This design was run with modified .lib files in place of the original ASAP7 PDK's. Gate delays, capacitances and power were changed (see the excerpt below), so these are not the results of the original ASAP7. The PDK's .lef, .gds and wire RC files are unchanged.

--- config.mk ---
export PLATFORM = asap7
export DESIGN_NAME = fetch_stage
export DESIGN_NICKNAME = d
export VERILOG_FILES = /design/src/rtl/fetch_stage.sv
export SDC_FILE = /design/constraint.sdc
export NUM_CORES = 1
export LEC_CHECK = 0
export BUFFER_PORTS_ARGS = -buffer_cell BUFx2_ASAP7_75t_R
export CORE_UTILIZATION = 30
export CORNER = WC
export DETAILED_ROUTE_END_ITERATION = 16
export PLACE_DENSITY = 0.61
export SETUP_SLACK_MARGIN = 5.0
export SYNTH_ARGS = -nofsm -noshare
export SYNTH_HDL_FRONTEND = slang
export SYNTH_SLANG_ARGS = --single-unit
export WC_NLDM_LIB_FILES = /design/modified/asap7sc7p5t_AO_RVT_SS_nldm_211120.lib /design/modified/asap7sc7p5t_INVBUF_RVT_SS_nldm_220122.lib /design/modified/asap7sc7p5t_OA_RVT_SS_nldm_211120.lib /design/modified/asap7sc7p5t_SIMPLE_RVT_SS_nldm_211120.lib /design/modified/asap7sc7p5t_SEQ_RVT_SS_nldm_220123.lib
--- constraint.sdc ---
# times in ps, capacitances in fF
create_clock -name clk -period 1570 [get_ports clk]
set_clock_uncertainty 20 [all_clocks]
set_input_delay 157 -clock clk [delete_from_list [all_inputs] [get_ports clk]]
set_output_delay 157 -clock clk [all_outputs]
set_load 1 [all_outputs]
--- src/rtl/fetch_stage.sv ---
// IF stage: owns the fetch PC, the instruction-memory request handshake and the IF/ID register.
// Optional FETCH_PERF_CNT_EN adds IF/ID load and bubble counters.
module fetch_stage #(
  parameter logic [31:0] RESET_PC = 32'h0040_0000,
  parameter logic [31:0] NOP_INST = 32'h0000_0000
) (
  input  logic        clk,
  input  logic        reset_n,
  input  logic [4:0]  stall,
  input  logic [4:0]  flush,
  input  logic [31:0] id_target,
  output logic        imem_req,
  output logic [31:0] imem_addr,
  input  logic        imem_ready,
  input  logic [31:0] imem_rdata,
  output logic [31:0] if_id_inst,
  output logic [31:0] if_id_pc_plus4,
  output logic        if_id_valid,
  output logic [31:0] if_pc,
  output logic [1:0]  fsm_state
`ifdef FETCH_PERF_CNT_EN
  ,
  output logic [31:0] perf_fetch_cnt,
  output logic [31:0] perf_bubble_cnt
`endif
);

  // Handshake: a transfer completes on a cycle with imem_req && imem_ready;
  // imem_addr is held stable while imem_req is high and not yet accepted.
  typedef enum logic [1:0] {
    IDLE = 2'd0,
    REQ  = 2'd1,
    DROP = 2'd2,
    HOLD = 2'd3
  } state_t;

  state_t      state, state_nxt;
  logic [31:0] fa, fa_nxt;
  logic [31:0] pending, pending_nxt;
  logic [31:0] hold_inst, hold_inst_nxt;
  logic [31:0] hold_pc, hold_pc_nxt;
  logic        redirect;
  logic        deliver;
  logic [31:0] dlv_inst, dlv_pc4;
  logic [31:0] target_al;
  logic        unused_bits;

  // An ID decision is not final while ID itself is stalled.
  assign redirect    = flush[4] && !stall[3];
  assign target_al   = {id_target[31:2], 2'b00};
  assign unused_bits = ^{stall[2:0], flush[3:0], id_target[1:0]};

  assign imem_addr = fa;
  assign if_pc     = fa;
  assign fsm_state = state;

  always_comb begin
    state_nxt     = state;
    fa_nxt        = fa;
    pending_nxt   = pending;
    hold_inst_nxt = hold_inst;
    hold_pc_nxt   = hold_pc;
    imem_req      = 1'b0;
    deliver       = 1'b0;
    dlv_inst      = imem_rdata;
    dlv_pc4       = fa + 32'd4;
    case (state)
      IDLE: state_nxt = REQ;
      REQ: begin
        imem_req = 1'b1;
        if (imem_ready) begin
          if (redirect) begin
            fa_nxt = target_al;
          end else if (stall[4]) begin
            hold_inst_nxt = imem_rdata;
            hold_pc_nxt   = fa;
            fa_nxt        = fa + 32'd4;
            state_nxt     = HOLD;
          end else begin
            deliver = 1'b1;
            fa_nxt  = fa + 32'd4;
          end
        end else if (redirect) begin
          pending_nxt = target_al;
          state_nxt   = DROP;
        end
      end
      DROP: begin
        // The old address stays on the bus until memory accepts it; the word is wrong-path.
        imem_req = 1'b1;
        if (redirect) pending_nxt = target_al;
        if (imem_ready) begin
          fa_nxt    = redirect ? target_al : pending;
          state_nxt = REQ;
        end
      end
      HOLD: begin
        if (redirect) begin
          fa_nxt    = target_al;
          state_nxt = REQ;
        end else if (!stall[4]) begin
          deliver   = 1'b1;
          dlv_inst  = hold_inst;
          dlv_pc4   = hold_pc + 32'd4;
          state_nxt = REQ;
        end
      end
      default: state_nxt = IDLE;
    endcase
  end

  always_ff @(posedge clk or negedge reset_n) begin
    if (!reset_n) begin
      state     <= IDLE;
      fa        <= RESET_PC;
      pending   <= 32'd0;
      hold_inst <= NOP_INST;
      hold_pc   <= 32'd0;
    end else begin
      state     <= state_nxt;
      fa        <= fa_nxt;
      pending   <= pending_nxt;
      hold_inst <= hold_inst_nxt;
      hold_pc   <= hold_pc_nxt;
    end
  end

  always_ff @(posedge clk or negedge reset_n) begin
    if (!reset_n) begin
      if_id_inst     <= NOP_INST;
      if_id_pc_plus4 <= 32'd0;
      if_id_valid    <= 1'b0;
    end else if (!stall[3]) begin
      if (deliver && !redirect) begin
        if_id_inst     <= dlv_inst;
        if_id_pc_plus4 <= dlv_pc4;
        if_id_valid    <= 1'b1;
      end else begin
        if_id_inst  <= NOP_INST;
        if_id_valid <= 1'b0;
      end
    end
  end

`ifdef FETCH_PERF_CNT_EN
  always_ff @(posedge clk or negedge reset_n) begin
    if (!reset_n) begin
      perf_fetch_cnt  <= 32'd0;
      perf_bubble_cnt <= 32'd0;
    end else if (!stall[3]) begin
      if (deliver && !redirect) perf_fetch_cnt <= perf_fetch_cnt + 32'd1;
      else perf_bubble_cnt <= perf_bubble_cnt + 32'd1;
    end
  end
`endif

endmodule
--- asap7_excerpts/config.mk ---
# Excerpt of asap7/config.mk
# The design's config.mk overrides what is set with ?=.
export DONT_USE_CELLS          = *x1p*_ASAP7* *xp*_ASAP7*
export DONT_USE_CELLS          += SDF* ICG*
export IO_PLACER_H             ?= M4
export IO_PLACER_V             ?= M5
export MIN_ROUTING_LAYER       ?= M2
export MIN_CLK_ROUTING_LAYER   ?= M4
export MAX_ROUTING_LAYER       ?= M7
--- asap7_excerpts/tech.lef ---
# Excerpt of asap7/lef/asap7_tech_1x_201209.lef
LAYER M1
  TYPE ROUTING ;
  DIRECTION VERTICAL ;
  PITCH 0.036 ;
  WIDTH 0.018 ;
END M1
LAYER M2
  TYPE ROUTING ;
  DIRECTION HORIZONTAL ;
  WIDTH 0.018 ;
  PITCH 0.045 0.036 ;
END M2
LAYER M3
  TYPE ROUTING ;
  DIRECTION VERTICAL ;
  PITCH 0.036 ;
  WIDTH 0.018 ;
END M3
LAYER M4
  TYPE ROUTING ;
  DIRECTION HORIZONTAL ;
  PITCH 0.048 ;
  WIDTH 0.024 ;
END M4
LAYER M5
  TYPE ROUTING ;
  DIRECTION VERTICAL ;
  PITCH 0.048 ;
  WIDTH 0.024 ;
END M5
LAYER M6
  TYPE ROUTING ;
  DIRECTION HORIZONTAL ;
  PITCH 0.064 ;
  WIDTH 0.032 ;
END M6
LAYER M7
  TYPE ROUTING ;
  DIRECTION VERTICAL ;
  PITCH 0.064 ;
  WIDTH 0.032 ;
  TYPE ROUTING ;
  DIRECTION VERTICAL ;
END M7
# Excerpt of asap7/lef/asap7sc7p5t_28_R_1x_220121a.lef
SITE asap7sc7p5t
  CLASS CORE ;
  SIZE 0.054 BY 0.270 ;
END asap7sc7p5t
--- asap7_excerpts/setRC.tcl ---
# Excerpt of asap7/setRC.tcl
# Resistance in kohm and capacitance in fF, per um of wire. Final timing uses extracted values instead.
set_layer_rc -layer M2 -resistance 4.62311E-02 -capacitance 1.84542E-01
set_layer_rc -layer M3 -resistance 3.63251E-02 -capacitance 1.53955E-01
set_layer_rc -layer M4 -resistance 2.03083E-02 -capacitance 1.89434E-01
set_layer_rc -layer M5 -resistance 1.93005E-02 -capacitance 1.71593E-01
set_layer_rc -layer M6 -resistance 1.18619E-02 -capacitance 1.76146E-01
set_layer_rc -layer M7 -resistance 1.25311E-02 -capacitance 1.47030E-01
set_wire_rc -signal -resistance 3.23151E-02 -capacitance 1.73323E-01
set_wire_rc -clock -resistance 5.13971E-02 -capacitance 1.44549E-01
--- asap7_excerpts/modified/cells.lib ---
/* modified .lib: these are not the original PDK's values */
/* An excerpt, not the whole library; the values are the modified ones that the flow read. It holds,
   for a selection of cell families, the type with the most instances after synthesis of the first
   run. Some cells of the worst setup path after synthesis of the first run are included. Delay
   tables are given for some arcs of that path, cut to the rows and columns near its slews and
   loads. Of an arc's conditions, only those that set its delay on the path are kept. Further tables
   are examples, with their first few index points only. All files have the units and conditions of
   the first. Everything else is left out. */
/* /design/modified/asap7sc7p5t_AO_RVT_SS_nldm_211120.lib (modified) */
library (asap7sc7p5t_AO_RVT_SS_nldm_211120) {
  delay_model : table_lookup;
  capacitive_load_unit (1,ff);
  leakage_power_unit : "1pW";
  time_unit : "1ps";
  voltage_unit : "1V";
  nom_voltage : 0.63;
  lu_table_template (delay_template_7x7_x1) {
    variable_1 : input_net_transition;
    variable_2 : total_output_net_capacitance;
  }
  power_lut_template (power_template_7x7_x1) {
    variable_1 : input_transition_time;
    variable_2 : total_output_net_capacitance;
  }
  cell (AO21x1_ASAP7_75t_R) {
    area : 0.08748;
    leakage_power () {
      value : 1420.06;
    }
    pin (Y) {
      direction : output;
      function : "(A1 * A2) + (B)";
      max_capacitance : 46.08;
      timing () {
        related_pin : "A1";
        timing_sense : positive_unate;
        timing_type : combinational;
        cell_rise (delay_template_7x7_x1) {
          index_1 ("5, 10");
          index_2 ("0.72, 1.44, 2.88");
          values ( \
            "27.474, 33.3203, 44.0915", \
            "28.88, 34.7297, 45.4993" \
          );
        }
      }
      internal_power () {
        related_pin : "B";
        when : "(!A1 * !A2)";
        rise_power (power_template_7x7_x1) {
          index_1 ("5, 10");
          index_2 ("0.72, 1.44, 2.88");
          values ( \
            "0.0924755, 0.0955091, 0.0978275", \
            "0.0897968, 0.0929478, 0.0954853" \
          );
        }
      }
    }
    pin (A1) {
      direction : input;
      capacitance : 0.617407;
    }
    pin (A2) {
      direction : input;
      capacitance : 0.633902;
    }
    pin (B) {
      direction : input;
      capacitance : 0.634969;
    }
  }
}
/* /design/modified/asap7sc7p5t_INVBUF_RVT_SS_nldm_220122.lib (modified) */
library (asap7sc7p5t_INVBUF_RVT_SS_nldm_211120) {
  lu_table_template (delay_template_7x7_x1) {
    variable_1 : input_net_transition;
    variable_2 : total_output_net_capacitance;
  }
  cell (BUFx2_ASAP7_75t_R) {
    area : 0.0729;
    leakage_power () {
      value : 1810.46;
    }
    pin (Y) {
      direction : output;
      function : "A";
      max_capacitance : 92.16;
    }
    pin (A) {
      direction : input;
      capacitance : 0.5065;
    }
  }
  cell (BUFx3_ASAP7_75t_R) {
    area : 0.08748;
    pin (Y) {
      direction : output;
      function : "A";
      max_capacitance : 92.16;
      timing () {
        related_pin : "A";
        timing_sense : positive_unate;
        timing_type : combinational;
        cell_fall (delay_template_7x7_x1) {
          index_1 ("20, 40");
          index_2 ("2.88, 5.76, 11.52");
          values ( \
            "31.133, 36.3913, 45.6919", \
            "37.5751, 42.8532, 52.15" \
          );
        }
      }
    }
    pin (A) {
      direction : input;
      capacitance : 0.587707;
    }
  }
  cell (INVx1_ASAP7_75t_R) {
    area : 0.04374;
    leakage_power () {
      value : 742.516;
    }
    pin (Y) {
      direction : output;
      function : "!A";
      max_capacitance : 46.08;
      timing () {
        related_pin : "A";
        timing_sense : negative_unate;
        timing_type : combinational;
        cell_rise (delay_template_7x7_x1) {
          index_1 ("5, 10");
          index_2 ("0.72, 1.44");
          values ( \
            "9.63795, 14.1846", \
            "11.3543, 15.9323" \
          );
        }
      }
    }
    pin (A) {
      direction : input;
      capacitance : 0.71767;
    }
  }
}
/* /design/modified/asap7sc7p5t_OA_RVT_SS_nldm_211120.lib (modified) */
library (asap7sc7p5t_OA_RVT_SS_nldm_211120) {
  lu_table_template (delay_template_7x7_x1) {
    variable_1 : input_net_transition;
    variable_2 : total_output_net_capacitance;
  }
  cell (OA21x2_ASAP7_75t_R) {
    area : 0.10206;
    leakage_power () {
      value : 2196.2;
    }
    pin (Y) {
      direction : output;
      function : "(A1 * B) + (A2 * B)";
      max_capacitance : 92.16;
    }
    pin (A1) {
      direction : input;
      capacitance : 0.661776;
    }
    pin (A2) {
      direction : input;
      capacitance : 0.700372;
    }
    pin (B) {
      direction : input;
      capacitance : 0.685774;
    }
  }
  cell (OA222x2_ASAP7_75t_R) {
    area : 0.17496;
    pin (Y) {
      direction : output;
      function : "(A1 * B1 * C1) + (A1 * B1 * C2) + (A1 * B2 * C1) + (A1 * B2 * C2) + (A2 * B1 * C1) + (A2 * B1 * C2) + (A2 * B2 * C1) + (A2 * B2 * C2)";
      max_capacitance : 92.16;
      timing () {
        related_pin : "B2";
        timing_sense : positive_unate;
        timing_type : combinational;
        when : "(!A1 * A2 * !B1 * !C1 * C2)";
        cell_rise (delay_template_7x7_x1) {
          index_1 ("10, 20, 40");
          index_2 ("1.44, 2.88, 5.76");
          values ( \
            "48.6628, 55.5168, 66.6806", \
            "51.2154, 58.0591, 69.2374", \
            "56.2965, 63.1538, 74.3076" \
          );
        }
      }
    }
    pin (A1) {
      direction : input;
      capacitance : 0.70653;
    }
    pin (A2) {
      direction : input;
      capacitance : 0.649656;
    }
    pin (B1) {
      direction : input;
      capacitance : 0.648826;
    }
    pin (B2) {
      direction : input;
      capacitance : 0.592942;
    }
    pin (C1) {
      direction : input;
      capacitance : 0.65329;
    }
    pin (C2) {
      direction : input;
      capacitance : 0.614489;
    }
  }
}
/* /design/modified/asap7sc7p5t_SIMPLE_RVT_SS_nldm_211120.lib (modified) */
library (asap7sc7p5t_SIMPLE_RVT_SS_nldm_211120) {
  lu_table_template (delay_template_7x7_x1) {
    variable_1 : input_net_transition;
    variable_2 : total_output_net_capacitance;
  }
  power_lut_template (power_template_7x7_x1) {
    variable_1 : input_transition_time;
    variable_2 : total_output_net_capacitance;
  }
  cell (AND3x1_ASAP7_75t_R) {
    area : 0.08748;
    leakage_power () {
      value : 980.07;
    }
    pin (Y) {
      direction : output;
      function : "(A * B * C)";
      max_capacitance : 46.08;
      timing () {
        related_pin : "A";
        timing_sense : positive_unate;
        timing_type : combinational;
        cell_rise (delay_template_7x7_x1) {
          index_1 ("5, 10, 20");
          index_2 ("0.72, 1.44, 2.88");
          values ( \
            "32.6866, 38.6328, 48.9485", \
            "33.9204, 39.8316, 50.1768", \
            "36.7486, 42.6771, 53.0151" \
          );
        }
      }
    }
    pin (A) {
      direction : input;
      capacitance : 0.751675;
    }
    pin (B) {
      direction : input;
      capacitance : 0.700252;
    }
    pin (C) {
      direction : input;
      capacitance : 0.69917;
    }
  }
  cell (NAND2x1_ASAP7_75t_R) {
    area : 0.08748;
    leakage_power () {
      value : 856.716;
    }
    pin (Y) {
      direction : output;
      function : "(!A) + (!B)";
      max_capacitance : 46.08;
      timing () {
        related_pin : "A";
        timing_sense : negative_unate;
        timing_type : combinational;
        cell_rise (delay_template_7x7_x1) {
          index_1 ("5, 10");
          index_2 ("0.72, 1.44, 2.88");
          values ( \
            "21.4366, 28.2339, 41.542", \
            "23.7912, 30.6469, 44.0102" \
          );
        }
      }
    }
    pin (A) {
      direction : input;
      capacitance : 0.841658;
    }
    pin (B) {
      direction : input;
      capacitance : 0.841244;
    }
  }
  cell (NOR2x1_ASAP7_75t_R) {
    area : 0.08748;
    leakage_power () {
      value : 1690.66;
    }
    pin (Y) {
      direction : output;
      function : "(!A * !B)";
      max_capacitance : 46.08;
      timing () {
        related_pin : "A";
        timing_sense : negative_unate;
        timing_type : combinational;
        cell_rise (delay_template_7x7_x1) {
          index_1 ("5, 10, 20");
          index_2 ("0.72, 1.44, 2.88");
          values ( \
            "19.5226, 26.0327, 38.9109", \
            "21.8075, 28.366, 41.2971", \
            "25.7631, 32.3705, 45.3803" \
          );
        }
      }
      internal_power () {
        related_pin : "B";
        rise_power (power_template_7x7_x1) {
          index_1 ("5, 10, 20");
          index_2 ("0.72, 1.44, 2.88");
          values ( \
            "0.238154, 0.24162, 0.243523", \
            "0.231768, 0.235926, 0.239404", \
            "0.226617, 0.23, 0.235192" \
          );
        }
      }
    }
    pin (A) {
      direction : input;
      capacitance : 1.14705;
    }
    pin (B) {
      direction : input;
      capacitance : 1.1659;
    }
  }
  cell (OR3x1_ASAP7_75t_R) {
    area : 0.08748;
    leakage_power () {
      value : 684.992;
    }
    pin (Y) {
      direction : output;
      function : "(A) + (B) + (C)";
      max_capacitance : 46.08;
    }
    pin (A) {
      direction : input;
      capacitance : 0.527212;
    }
    pin (B) {
      direction : input;
      capacitance : 0.490467;
    }
    pin (C) {
      direction : input;
      capacitance : 0.490967;
    }
  }
  cell (OR4x1_ASAP7_75t_R) {
    area : 0.10206;
    pin (Y) {
      direction : output;
      function : "(A) + (B) + (C) + (D)";
      max_capacitance : 46.08;
      timing () {
        related_pin : "C";
        timing_sense : positive_unate;
        timing_type : combinational;
        cell_fall (delay_template_7x7_x1) {
          index_1 ("10, 20, 40, 80");
          index_2 ("1.44, 2.88, 5.76");
          values ( \
            "74.5122, 86.4245, 106.158", \
            "76.709, 88.6252, 108.356", \
            "80.7826, 92.713, 112.425", \
            "88.4646, 100.463, 120.323" \
          );
        }
      }
    }
    pin (A) {
      direction : input;
      capacitance : 0.531828;
    }
    pin (B) {
      direction : input;
      capacitance : 0.489485;
    }
    pin (C) {
      direction : input;
      capacitance : 0.485619;
    }
    pin (D) {
      direction : input;
      capacitance : 0.503948;
    }
  }
  cell (OR5x1_ASAP7_75t_R) {
    area : 0.11664;
    pin (Y) {
      direction : output;
      function : "(A) + (B) + (C) + (D) + (E)";
      max_capacitance : 46.08;
      timing () {
        related_pin : "D";
        timing_sense : positive_unate;
        timing_type : combinational;
        cell_fall (delay_template_7x7_x1) {
          index_1 ("40, 80, 160, 320");
          index_2 ("0.72, 1.44");
          values ( \
            "89.5775, 97.9313", \
            "96.2691, 104.63", \
            "105.099, 113.806", \
            "116.888, 126.215" \
          );
        }
      }
    }
    pin (A) {
      direction : input;
      capacitance : 0.463736;
    }
    pin (B) {
      direction : input;
      capacitance : 0.417349;
    }
    pin (C) {
      direction : input;
      capacitance : 0.415866;
    }
    pin (D) {
      direction : input;
      capacitance : 0.417095;
    }
    pin (E) {
      direction : input;
      capacitance : 0.452803;
    }
  }
  cell (TIEHIx1_ASAP7_75t_R) {
    area : 0.04374;
    leakage_power () {
      value : 0.789964;
    }
    pin (H) {
      direction : output;
      function : "1";
    }
  }
  cell (XNOR2x2_ASAP7_75t_R) {
    area : 0.16038;
    leakage_power () {
      value : 3804.75;
    }
    pin (Y) {
      direction : output;
      function : "(A * B) + (!A * !B)";
      max_capacitance : 92.16;
    }
    pin (A) {
      direction : input;
      capacitance : 1.07361;
    }
    pin (B) {
      direction : input;
      capacitance : 1.02196;
    }
  }
  cell (XOR2x2_ASAP7_75t_R) {
    area : 0.16038;
    pin (Y) {
      direction : output;
      function : "(A * !B) + (!A * B)";
      max_capacitance : 92.16;
      timing () {
        related_pin : "B";
        timing_sense : negative_unate;
        timing_type : combinational;
        when : "A";
        cell_rise (delay_template_7x7_x1) {
          index_1 ("20, 40, 80");
          index_2 ("1.44, 2.88, 5.76");
          values ( \
            "65.0159, 72.3153, 84.8809", \
            "73.1186, 80.3979, 92.9845", \
            "85.2024, 92.4633, 105.072" \
          );
        }
      }
    }
    pin (A) {
      direction : input;
      capacitance : 1.00823;
    }
    pin (B) {
      direction : input;
      capacitance : 1.07238;
    }
  }
}
/* /design/modified/asap7sc7p5t_SEQ_RVT_SS_nldm_220123.lib (modified) */
library (asap7sc7p5t_SEQ_RVT_SS_nldm_220123) {
  lu_table_template (delay_template_7x7) {
    variable_1 : input_net_transition;
    variable_2 : total_output_net_capacitance;
  }
  power_lut_template (passive_power_template_7x1) {
    variable_1 : input_transition_time;
  }
  cell (DFFASRHQNx1_ASAP7_75t_R) {
    area : 0.37908;
    leakage_power () {
      value : 2442.68;
    }
    pin (QN) {
      direction : output;
      function : "IQN";
      max_capacitance : 46.08;
      timing () {
        related_pin : "CLK";
        timing_sense : non_unate;
        timing_type : rising_edge;
        cell_fall (delay_template_7x7) {
          index_1 ("5, 10");
          index_2 ("2.88, 5.76, 11.52");
          values ( \
            "175.581, 210.31, 265.516", \
            "178.718, 213.423, 268.69" \
          );
        }
      }
    }
    pin (CLK) {
      direction : input;
      capacitance : 0.525118;
      internal_power () {
        when : "(!D * !RESETN * !SETN * !QN)";
        rise_power (passive_power_template_7x1) {
          index_1 ("5, 10, 20");
          values ( \
            "0.288684, 0.286547, 0.28316" \
          );
        }
      }
    }
    pin (D) {
      direction : input;
      capacitance : 0.638651;
    }
    pin (RESETN) {
      direction : input;
      capacitance : 0.85187;
    }
    pin (SETN) {
      direction : input;
      capacitance : 1.24196;
    }
    ff (IQN,IQNN) {
      clear : "!SETN";
      clocked_on : "CLK";
      next_state : "!D";
      preset : "!RESETN";
    }
  }
}
# results with the modified .lib
=== Cells and area after synthesis of the first run, for the excerpt's cell types ===
{| class="wikitable"
|+ Instances and area
! cell !! count !! area (um^2)
|-
| DFFASRHQNx1 || 195 || 73.921
|-
| AO21x1 || 146 || 12.772
|-
| INVx1 || 127 || 5.555
|-
| BUFx2 || 117 || 8.529
|-
| NOR2x1 || 105 || 9.185
|-
| NAND2x1 || 80 || 6.998
|-
| OA21x2 || 64 || 6.532
|-
| OR3x1 || 52 || 4.549
|-
| AND3x1 || 26 || 2.274
|-
| XNOR2x2 || 22 || 3.528
|-
| OR4x1 || 22 || 2.245
|-
| XOR2x2 || 9 || 1.443
|-
| OA222x2 || 5 || 0.875
|-
| OR5x1 || 3 || 0.350
|-
| BUFx3 || 2 || 0.175
|-
| TIEHIx1 || 1 || 0.044
|-
| types not in the excerpt (18) || 205 || 25.442
|-
| all cells || 1181 || 164.419
|}

=== Slew, load and delay along the worst setup path after synthesis of the first run ===
Ideal clock, no wire load.

* Path type: flip-flop to flip-flop
* Clock arrival at the launching flip-flop: 0.0 ps

{| class="wikitable"
|+ Arcs
! cell !! pins !! edge in and out !! input slew (ps) !! output load (fF) !! cell delay (ps)
|-
| DFFASRHQNx1 || CLK to QN || rise to fall || 0.0 || 3.62 || 181.3
|-
| OR5x1 || D to Y || fall to fall || 113.2 || 0.59 || 98.4
|-
| BUFx3 || A to Y || fall to fall || 31.0 || 4.74 || 38.1
|-
| OR4x1 || C to Y || fall to fall || 21.8 || 1.95 || 81.3
|-
| OR3x1 || C to Y || fall to fall || 41.4 || 0.59 || 58.0
|-
| BUFx3 || A to Y || fall to fall || 21.7 || 5.47 || 36.4
|-
| OR4x1 || D to Y || fall to fall || 23.8 || 1.06 || 74.7
|-
| XOR2x2 || B to Y || fall to rise || 33.1 || 0.59 || 66.0
|-
| OA222x2 || B2 to Y || rise to rise || 18.9 || 0.64 || 47.1
|}

* Arrival: 681.4 ps
* Required time: 1489.2 ps
* Path slack: 807.8 ps

# results with the modified .lib
==> summary.txt, run 1 <==
Share of layout cells above drive strength 1 - 28.5%
Sequential share of the synthesized area - 45.0%
CP Class - reg2reg
Flops & latches, synth - 195
Post-synth top cells - DFFASRHQNx1 (195), AO21x1 (146), INVx1 (127), BUFx2 (117), NOR2x1 (105)
Setup violations, final - 0
DRT Pass-1 Iters - 4
Maximum Capacitance Violations - 0
DR vias/cell - 7.23
Pwr dens - 2770 nW/um^2
FF-to-FF End - if_id_pc_plus4[31]$_DFFE_PN0P_
Post-Syn Area - 164 sq um
Share of the synthesized area in the top cell type - 45.0%
Finished Core Util - 35.4%
Hold Path Class - in2async
Vias after detailed routing - 12,100
Largest net degree at the start of global routing - 77
First-pass GRT wire length - 6.12 mm
Die width - 25.4 um
Final HPWL from detailed placement - 2.90 mm
Synth Area per Inst - 0.139 sq um
Post-Place Worst Slack - 733 ps
TritonCTS buffer count - 17
CP arrival - 878 ps
Die Y - 25.4 um
Worst reg-to-reg path cell count - 6
Setup Buffers After CTS - 0
Resized Gates After CTS - 0
Worst-margin pin slew - 266 ps
Post-route worst setup slack - 725 ps
Synthesis-to-finish area growth - 17.0%
Row count - 86
Final cell count without fillers - 1,678
Ys async rst share - 100%
Worst reg2reg path startpoint - hold_pc[2]$_DFFE_PN0P_
Peak fanout along the critical path - 9
DR iter-0 viols - 302
Clock Path Buffers - 2
Clock Latency Late Sink - 111 ps
Wire length per cell - 2.42 um
Yosys cell types - 34
Layout Nets - 1,571
RSZ-0062 raised after global routing - false
Ports - 209
Antenna-violating nets left - 0
Final wirelength - 4.06 mm
Die area - 646 sq um
# hold bufs at CTS - 0
Design Area, Final - 192 sq um
Final hold viol count - 0
Most frequent cell after synthesis - DFFASRHQNx1
Root buf cell - BUFx8
Main synth FF type - DFFASRHQNx1
GRT Residual Overflow - 0
Setup slack on the worst flop-to-flop path - 725 ps
Yosys top cell by area - DFFASRHQNx1
N_diodes - 0
Fin Setup TNS - 0 ps
Cells after Synth - 1,181
Rel. slew slack - 16.9%
Starting Density - 30.3%
Placer Congestion - 0.576
Peak supply drop - 0.000809 V
Leakage - 1470 nW
Fillers - 2,588
Clock transition at the registers of the reported paths - 20 ps
GRT Util Overall - 7.64%
Ratio of final minimum period to clock period - 53.8%
Vias in the first global route - 10,700
Top cells by area, synth - DFFASRHQNx1 (45%), AO21x1 (7.8%), NOR2x1 (5.6%), BUFx2 (5.2%), NAND2x1 (4.3%)
Minimum clock period - 845 ps
H-tree Lvls - 4
Req. time, crit path - 1603 ps
Number of port buffers - 199
Final Max Tran Viols - 0
Status - finished clean
CTS tree - built
Setup crit start kind - flip-flop
Clock sink count - 195
Synth warn - 1
CP Capture Type - flip-flop
Cell Area, Placed - 186 sq um
Max Clk Rate - 1180 MHz
Core area - 543 sq um
Placed insts - 1,647
DRC - 0
## cells by family (layout without fill, tap and decap cells)
logic type	count (synthesis)	in the layout	share of synthesized area, %
buffers and inverters	246	377	8.67
other	1	195	0.0266
AOI/OAI and AO/OA	380	380	25.4
xor gates and xnor gates	31	31	3.02
DFF	195	195	45.0
and+or+nand+nor	328	328	17.9
## how the worst max path moves through the flow
stage                           start                        endpoint  slack, ps
2_1_floorplan  hold_pc[5]$_DFFE_PN0P_  if_id_pc_plus4[31]$_DFFE_PN0P_        808
3_3_place_gp                 stall[3]            if_pc[7]$_DFFE_PN0P_        733
3_5_place_dp                 stall[3]            if_pc[7]$_DFFE_PN0P_        733
4_1_cts        hold_pc[2]$_DFFE_PN0P_  if_id_pc_plus4[31]$_DFFE_PN0P_        736
5_1_grt        hold_pc[2]$_DFFE_PN0P_  if_id_pc_plus4[31]$_DFFE_PN0P_        716
6_report       hold_pc[2]$_DFFE_PN0P_  if_id_pc_plus4[31]$_DFFE_PN0P_        725
## flip-flops by register name, summed over array words and instances, names as in the netlist
register / count
fsm_state: 2
hold_inst: 32
hold_pc: 32
if_id_inst: 32
if_id_pc_plus4: 32
if_id_valid: 1
if_pc: 32
pending: 32
## layout by cell type (no fill, tap or decap), types with 5 or more instances in the layout
master / instances
OR4x1: 22
AOI21x1: 22
BUFx16f: 16
OA22x2: 16
OR2x2: 16
AO21x1: 144
INVx1: 125
DFFASRHQNx1: 195
AO221x1: 17
XNOR2x2: 22
OA222x2: 5
AND3x1: 26
OAI21x1: 12
XOR2x2: 9
OR3x1: 52
AO32x1: 17
NAND2x1: 80
AND2x2: 18
NOR2x1: 105
AO22x1: 33
OA211x2: 23
BUFx6f: 5
TIEHIx1: 195
OA21x2: 64
AOI22x1: 16
BUFx2: 211
## power breakdown
| part | internal (W) | leakage [nW] | switching [W] |
|---|---|---|---|
| Sequential | 0.000207 | 285 | 0.0000360 |
| Combinational | 0.0000954 | 1050 | 0.0000896 |
| Clock | 0.0000521 | 135 | 0.0000523 |
## final cells by class
type	count	area [sq um]	share of cell area, %
tie	195	8.53	4.44
clock inverter	8	0.642	0.334
tap	172	5.02	2.61
sequential	195	73.9	38.4
inverter	127	5.58	2.90
multi-input combinational	739	76.2	39.6
timing repair buffer	219	16.3	8.50
clock buffer	23	6.05	3.15
## worst max-delay path, stage by stage, from the launching register on
cell         delay (ps)
DFFASRHQNx1         206
OR5x1               148
OR4x1               104
OR3x1               103
OR4x1                88
XOR2x2               67
OA222x2              48
## per-stage QoR
step                total power (W)  hold WS [ps]
floorplan                  0.000390          64.6
global placement           0.000431           121
finish                     0.000533          11.9
detailed placement         0.000432           121
global route               0.000553          5.69
CTS                        0.000538          10.4
## per-layer routing
metal	routed length [um]	GRT usage [%]
M2	1680	18.5
M4	400	3.07
M6	0	0
M5	111	2.03
M7	0	0
M3	1870	14.0
(Power assumes the default switching activity.)
==> run 2, diff against run 1 <==
--- a/config.mk
+++ b/config.mk
@@ -5,11 +5,12 @@
 export SDC_FILE = /design/constraint.sdc
 export NUM_CORES = 1
 export LEC_CHECK = 0
+export ABC_AREA = 1
 export BUFFER_PORTS_ARGS = -buffer_cell BUFx2_ASAP7_75t_R
 export CORE_UTILIZATION = 30
 export CORNER = WC
 export DETAILED_ROUTE_END_ITERATION = 16
-export PLACE_DENSITY = 0.61
+export PLACE_DENSITY = 0.62
 export SETUP_SLACK_MARGIN = 5.0
 export SYNTH_ARGS = -nofsm -noshare
 export SYNTH_HDL_FRONTEND = slang
==> constraint.sdc (replaced) <==
# times in ps, capacitances in fF
create_clock -name clk -period 700 [get_ports clk]
set_clock_uncertainty 20 [all_clocks]
set_input_delay 70 -clock clk [delete_from_list [all_inputs] [get_ports clk]]
set_output_delay 70 -clock clk [all_outputs]
set_load 1 [all_outputs]
# results with the modified .lib
==> summary.txt, run 2 <==
Status - finished clean
Total Power - 0.00174 W (+230%)
TritonCTS buffer count - 17 (unchanged)
Largest net degree at the start of global routing - 75 (-2.6%)
Minimum clock period - 681 ps (-163 ps)
M4 routed WL - 396 um (-1.0%)
Cells after Synth - 1,442 (+22%)
Root buf cell - BUFx8
Main synth FF type - DFFASRHQNx1
Wire length on M3 - 2.31 mm (+23%)
Antenna-violating nets left - 0 (unchanged)
Die Y - 26.9 um (+5.8%)
Ports - 209 (unchanged)
Die width - 26.9 um (+5.8%)
Cell Area, Placed - 210 sq um (+13%)
Number of port buffers - 199 (unchanged)
Final Max Tran Viols - 0 (unchanged)
Sequential share of the synthesized area - 39.8% (-5.2 points)
Clock transition at the registers of the reported paths - 22 ps (+2 ps)
Finished Core Util - 36.3% (+0.89 points)
Ratio of final minimum period to clock period - 97.3% (+44 points)
Combinational power share - 51.0% (+16 points)
Multi-input logic area - 93.4 sq um (+22%)
Synth Area per Inst - 0.129 sq um (-7.5%)
Post-Syn Area - 186 sq um (+13%)
Top cells by area, synth - DFFASRHQNx1 (40%), AO21x1 (11%), AND3x1 (6.3%), OAI21x1 (5.8%), NOR2x1 (5.5%)
Fillers - 2,934 (+13%)
GRT Util Overall - 7.88% (+0.25 points)
Core area - 610 sq um (+12%)
Buffer and inverter count on the worst path - 3 (+3)
Yosys top cell by area - DFFASRHQNx1
CP arrival - 753 ps (-124 ps)
Clock Latency Late Sink - 117 ps (+6 ps)
Clock power frac - 13.5% (-6.1 points)
Wire length per cell - 2.31 um (-4.5%)
Worst-margin pin slew - 247 ps (-18.9 ps)
DRT Pass-1 Iters - 4 (unchanged)
Req. time, crit path - 772 ps (-831 ps)
FF-to-FF End - if_id_inst[29]$_DFFE_PN0N_
Pwr dens - 7850 nW/um^2 (+180%)
Highest-count cells in the layout ignoring fill and taps - BUFx2 (307), AO21x1 (233), DFFASRHQNx1 (195), TIEHIx1 (195), INVx1 (173)
Flops & latches, synth - 195 (unchanged)
Final wirelength - 4.73 mm (+16%)
Hold Path Class - in2async
CP Class - reg2reg
RSZ-0062 raised after global routing - true
Placer Congestion - 0.558 (-3.1%)
Critical path's top delay family - buffers and inverters
CP Capture Type - flip-flop
Ys async rst share - 100% (unchanged)
Setup violations, final - 0 (unchanged)
Setup slack on the worst flop-to-flop path - 19 ps (-707 ps)
DR vias/cell - 7.09 (-1.9%)
Share of the synthesized area in the top cell type - 39.8% (-5.2 points)
N_diodes - 0 (unchanged)
Final HPWL from detailed placement - 3.61 mm (+24%)
Reg power frac - 35.6% (-9.9 points)
Layout Nets - 1,929 (+23%)
CTS tree - built
Max stage delay on crit path - 154 ps (-52 ps)
M2 WL - 1.83 mm (+9.2%)
Synth warn - 1 (unchanged)
Rel. slew slack - 22.9% (+5.9 points)
Post-synth top cells - AO21x1 (233), DFFASRHQNx1 (195), INVx1 (176), AND3x1 (134)
Yosys cell types - 37 (+8.8%)
Design Area, Final - 222 sq um (+15%)
Worst reg2reg path startpoint - fsm_state[1]$_DFFE_PN0P_
Slowest-stage cell, CP - DFFASRHQNx1
Share of layout cells above drive strength 1 - 28.9% (+0.41 points)
Starting Density - 30.4% (+0.15 points)
Final hold viol count - 0 (unchanged)
Peak supply drop - 0.00230 V (+180%)
Switching Fraction - 40.0% (+6.6 points)
Worst reg-to-reg path cell count - 8 (+2)
Row count - 91 (+5.8%)
Cell Int Power - 0.00104 W (+190%)
Fin Setup TNS - 0 ps (unchanged)
Most frequent cell after synthesis - AO21x1
DR iter-0 viols - 287 (-5.0%)
Register Area - 73.9 sq um (unchanged)
Synthesis-to-finish area growth - 19.3%
Most common cell after layout, fill and taps aside - BUFx2
Maximum Capacitance Violations - 0 (unchanged)
DRC - 0 (unchanged)
Leakage - 1810 nW (+24%)
CP Cell Sequence - BUFx2 > NOR2x2 > BUFx5 > NAND2x2 > BUFx6f > NOR2x1 > AO21x1 > AO22x1
Setup crit start kind - flip-flop
Peak fanout along the critical path - 35 (+26)
Vias after detailed routing - 14,500 (+20%)
H-tree Lvls - 4 (unchanged)
Vias in the first global route - 13,200 (+23%)
Die area - 723 sq um (+12%)
First-pass GRT wire length - 7.26 mm (+19%)
Clock Path Buffers - 2 (unchanged)
GRT Residual Overflow - 0 (unchanged)
Net Switching - 0.000695 W (+290%)
Max Clk Rate - 1470 MHz (+24%)
Clock sink count - 195 (unchanged)
==> run 2: cell types whose count changed in the layout (fill, tap and decap cells not counted), sizes merged, moves of 22 or more <==
cell / before / now
INV: 135 / 192
AOI21: 22 / 44
OA21: 64 / 22
AND3: 26 / 134
OR3: 52 / 12
BUF: 242 / 355
AND2: 18 / 100
OAI21: 12 / 92
NAND2: 80 / 48
AO21: 146 / 233
XNOR2: 22 / 0
==> run 2: layer usage <==
metal,GRT usage [%],up-vias,share of wire (%)
M3,15.8,847,49
M5,2.47,0,4.0
M4,1.84,184,8.4
M1,-,5403,-
M6,0,0,0
M7,0,-,0
M2,18.4,8086,39
==> run 2: layout make-up <==
class,count,area share [%]
Clock buffer,24,2.80
Clock inverter,8,0.276
Inverter,184,3.76
Multi-Input combinational cell,928,42.1
Sequential cell,195,33.4
Tap cell,182,2.39
Tie cell,195,3.85
Timing Repair Buffer,331,11.5
==> run 2: worst max path at each step <==
stage	start	to	slack, ps	cells past startpoint
CTS	fsm_state[1]$_DFFE_PN0P_	hold_pc[9]$_DFFE_PN0P_	8	7
detailed placement	fsm_state[1]$_DFFE_PN0P_	hold_pc[12]$_DFFE_PN0P_	15	7
finish	fsm_state[1]$_DFFE_PN0P_	if_id_inst[29]$_DFFE_PN0N_	19	8
global placement	fsm_state[0]$_DFFE_PN0P_	fsm_state[0]$_DFFE_PN0P_	21	8
floorplan	fsm_state[0]$_DFFE_PN0P_	if_id_pc_plus4[23]$_DFFE_PN0P_	19	8
global route	fsm_state[1]$_DFFE_PN0P_	if_pc[18]$_DFFE_PN0P_	4	8
==> run 2: kinds of logic after synthesis <==
family / synth area share [%]
buffers and inverters: 10.0
xor gates and xnor gates: 1.55
AOI/OAI and AO/OA: 27.5
DFF: 39.8
other: 0.0235
and+or+nand+nor: 21.1
==> run 2: power by group through the flow <==
stage	Combinational, W	Sequential, W	Clock, W
2_1_floorplan	0.000725	0.000614	0
3_3_place_gp	0.000873	0.000625	0
3_5_place_dp	0.000881	0.000626	0
4_1_cts	0.000887	0.000620	0.000237
5_1_grt	0.000931	0.000626	0.000245
6_report	0.000886	0.000619	0.000234
==> run 2: repair_timing <==
item                                    4_1_cts  5_1_grt
endpoints found under the setup margin        0      112
setup buffers                                 0        1
endpoints found under the hold margin       132        3
hold buffers                                 58        2
==> run 2: worst min-delay path: stages <==
cell	delay [ps]
BUFx2	18
BUFx2	21
BUFx8	32
BUFx6f	75
==> run 2: per-stage QoR <==
stage | instances | hold slack (ps) | setup WS [ps]
2_1_floorplan | 1636 | -22.4 | 18.9
3_3_place_gp | 1954 | 49.2 | 21.3
3_5_place_dp | 1954 | 50.2 | 15.1
4_1_cts | 2044 | 0.263 | 7.71
5_1_grt | 2047 | 2.24 | 4.14
6_report | 2047 | 1.58 | 18.8
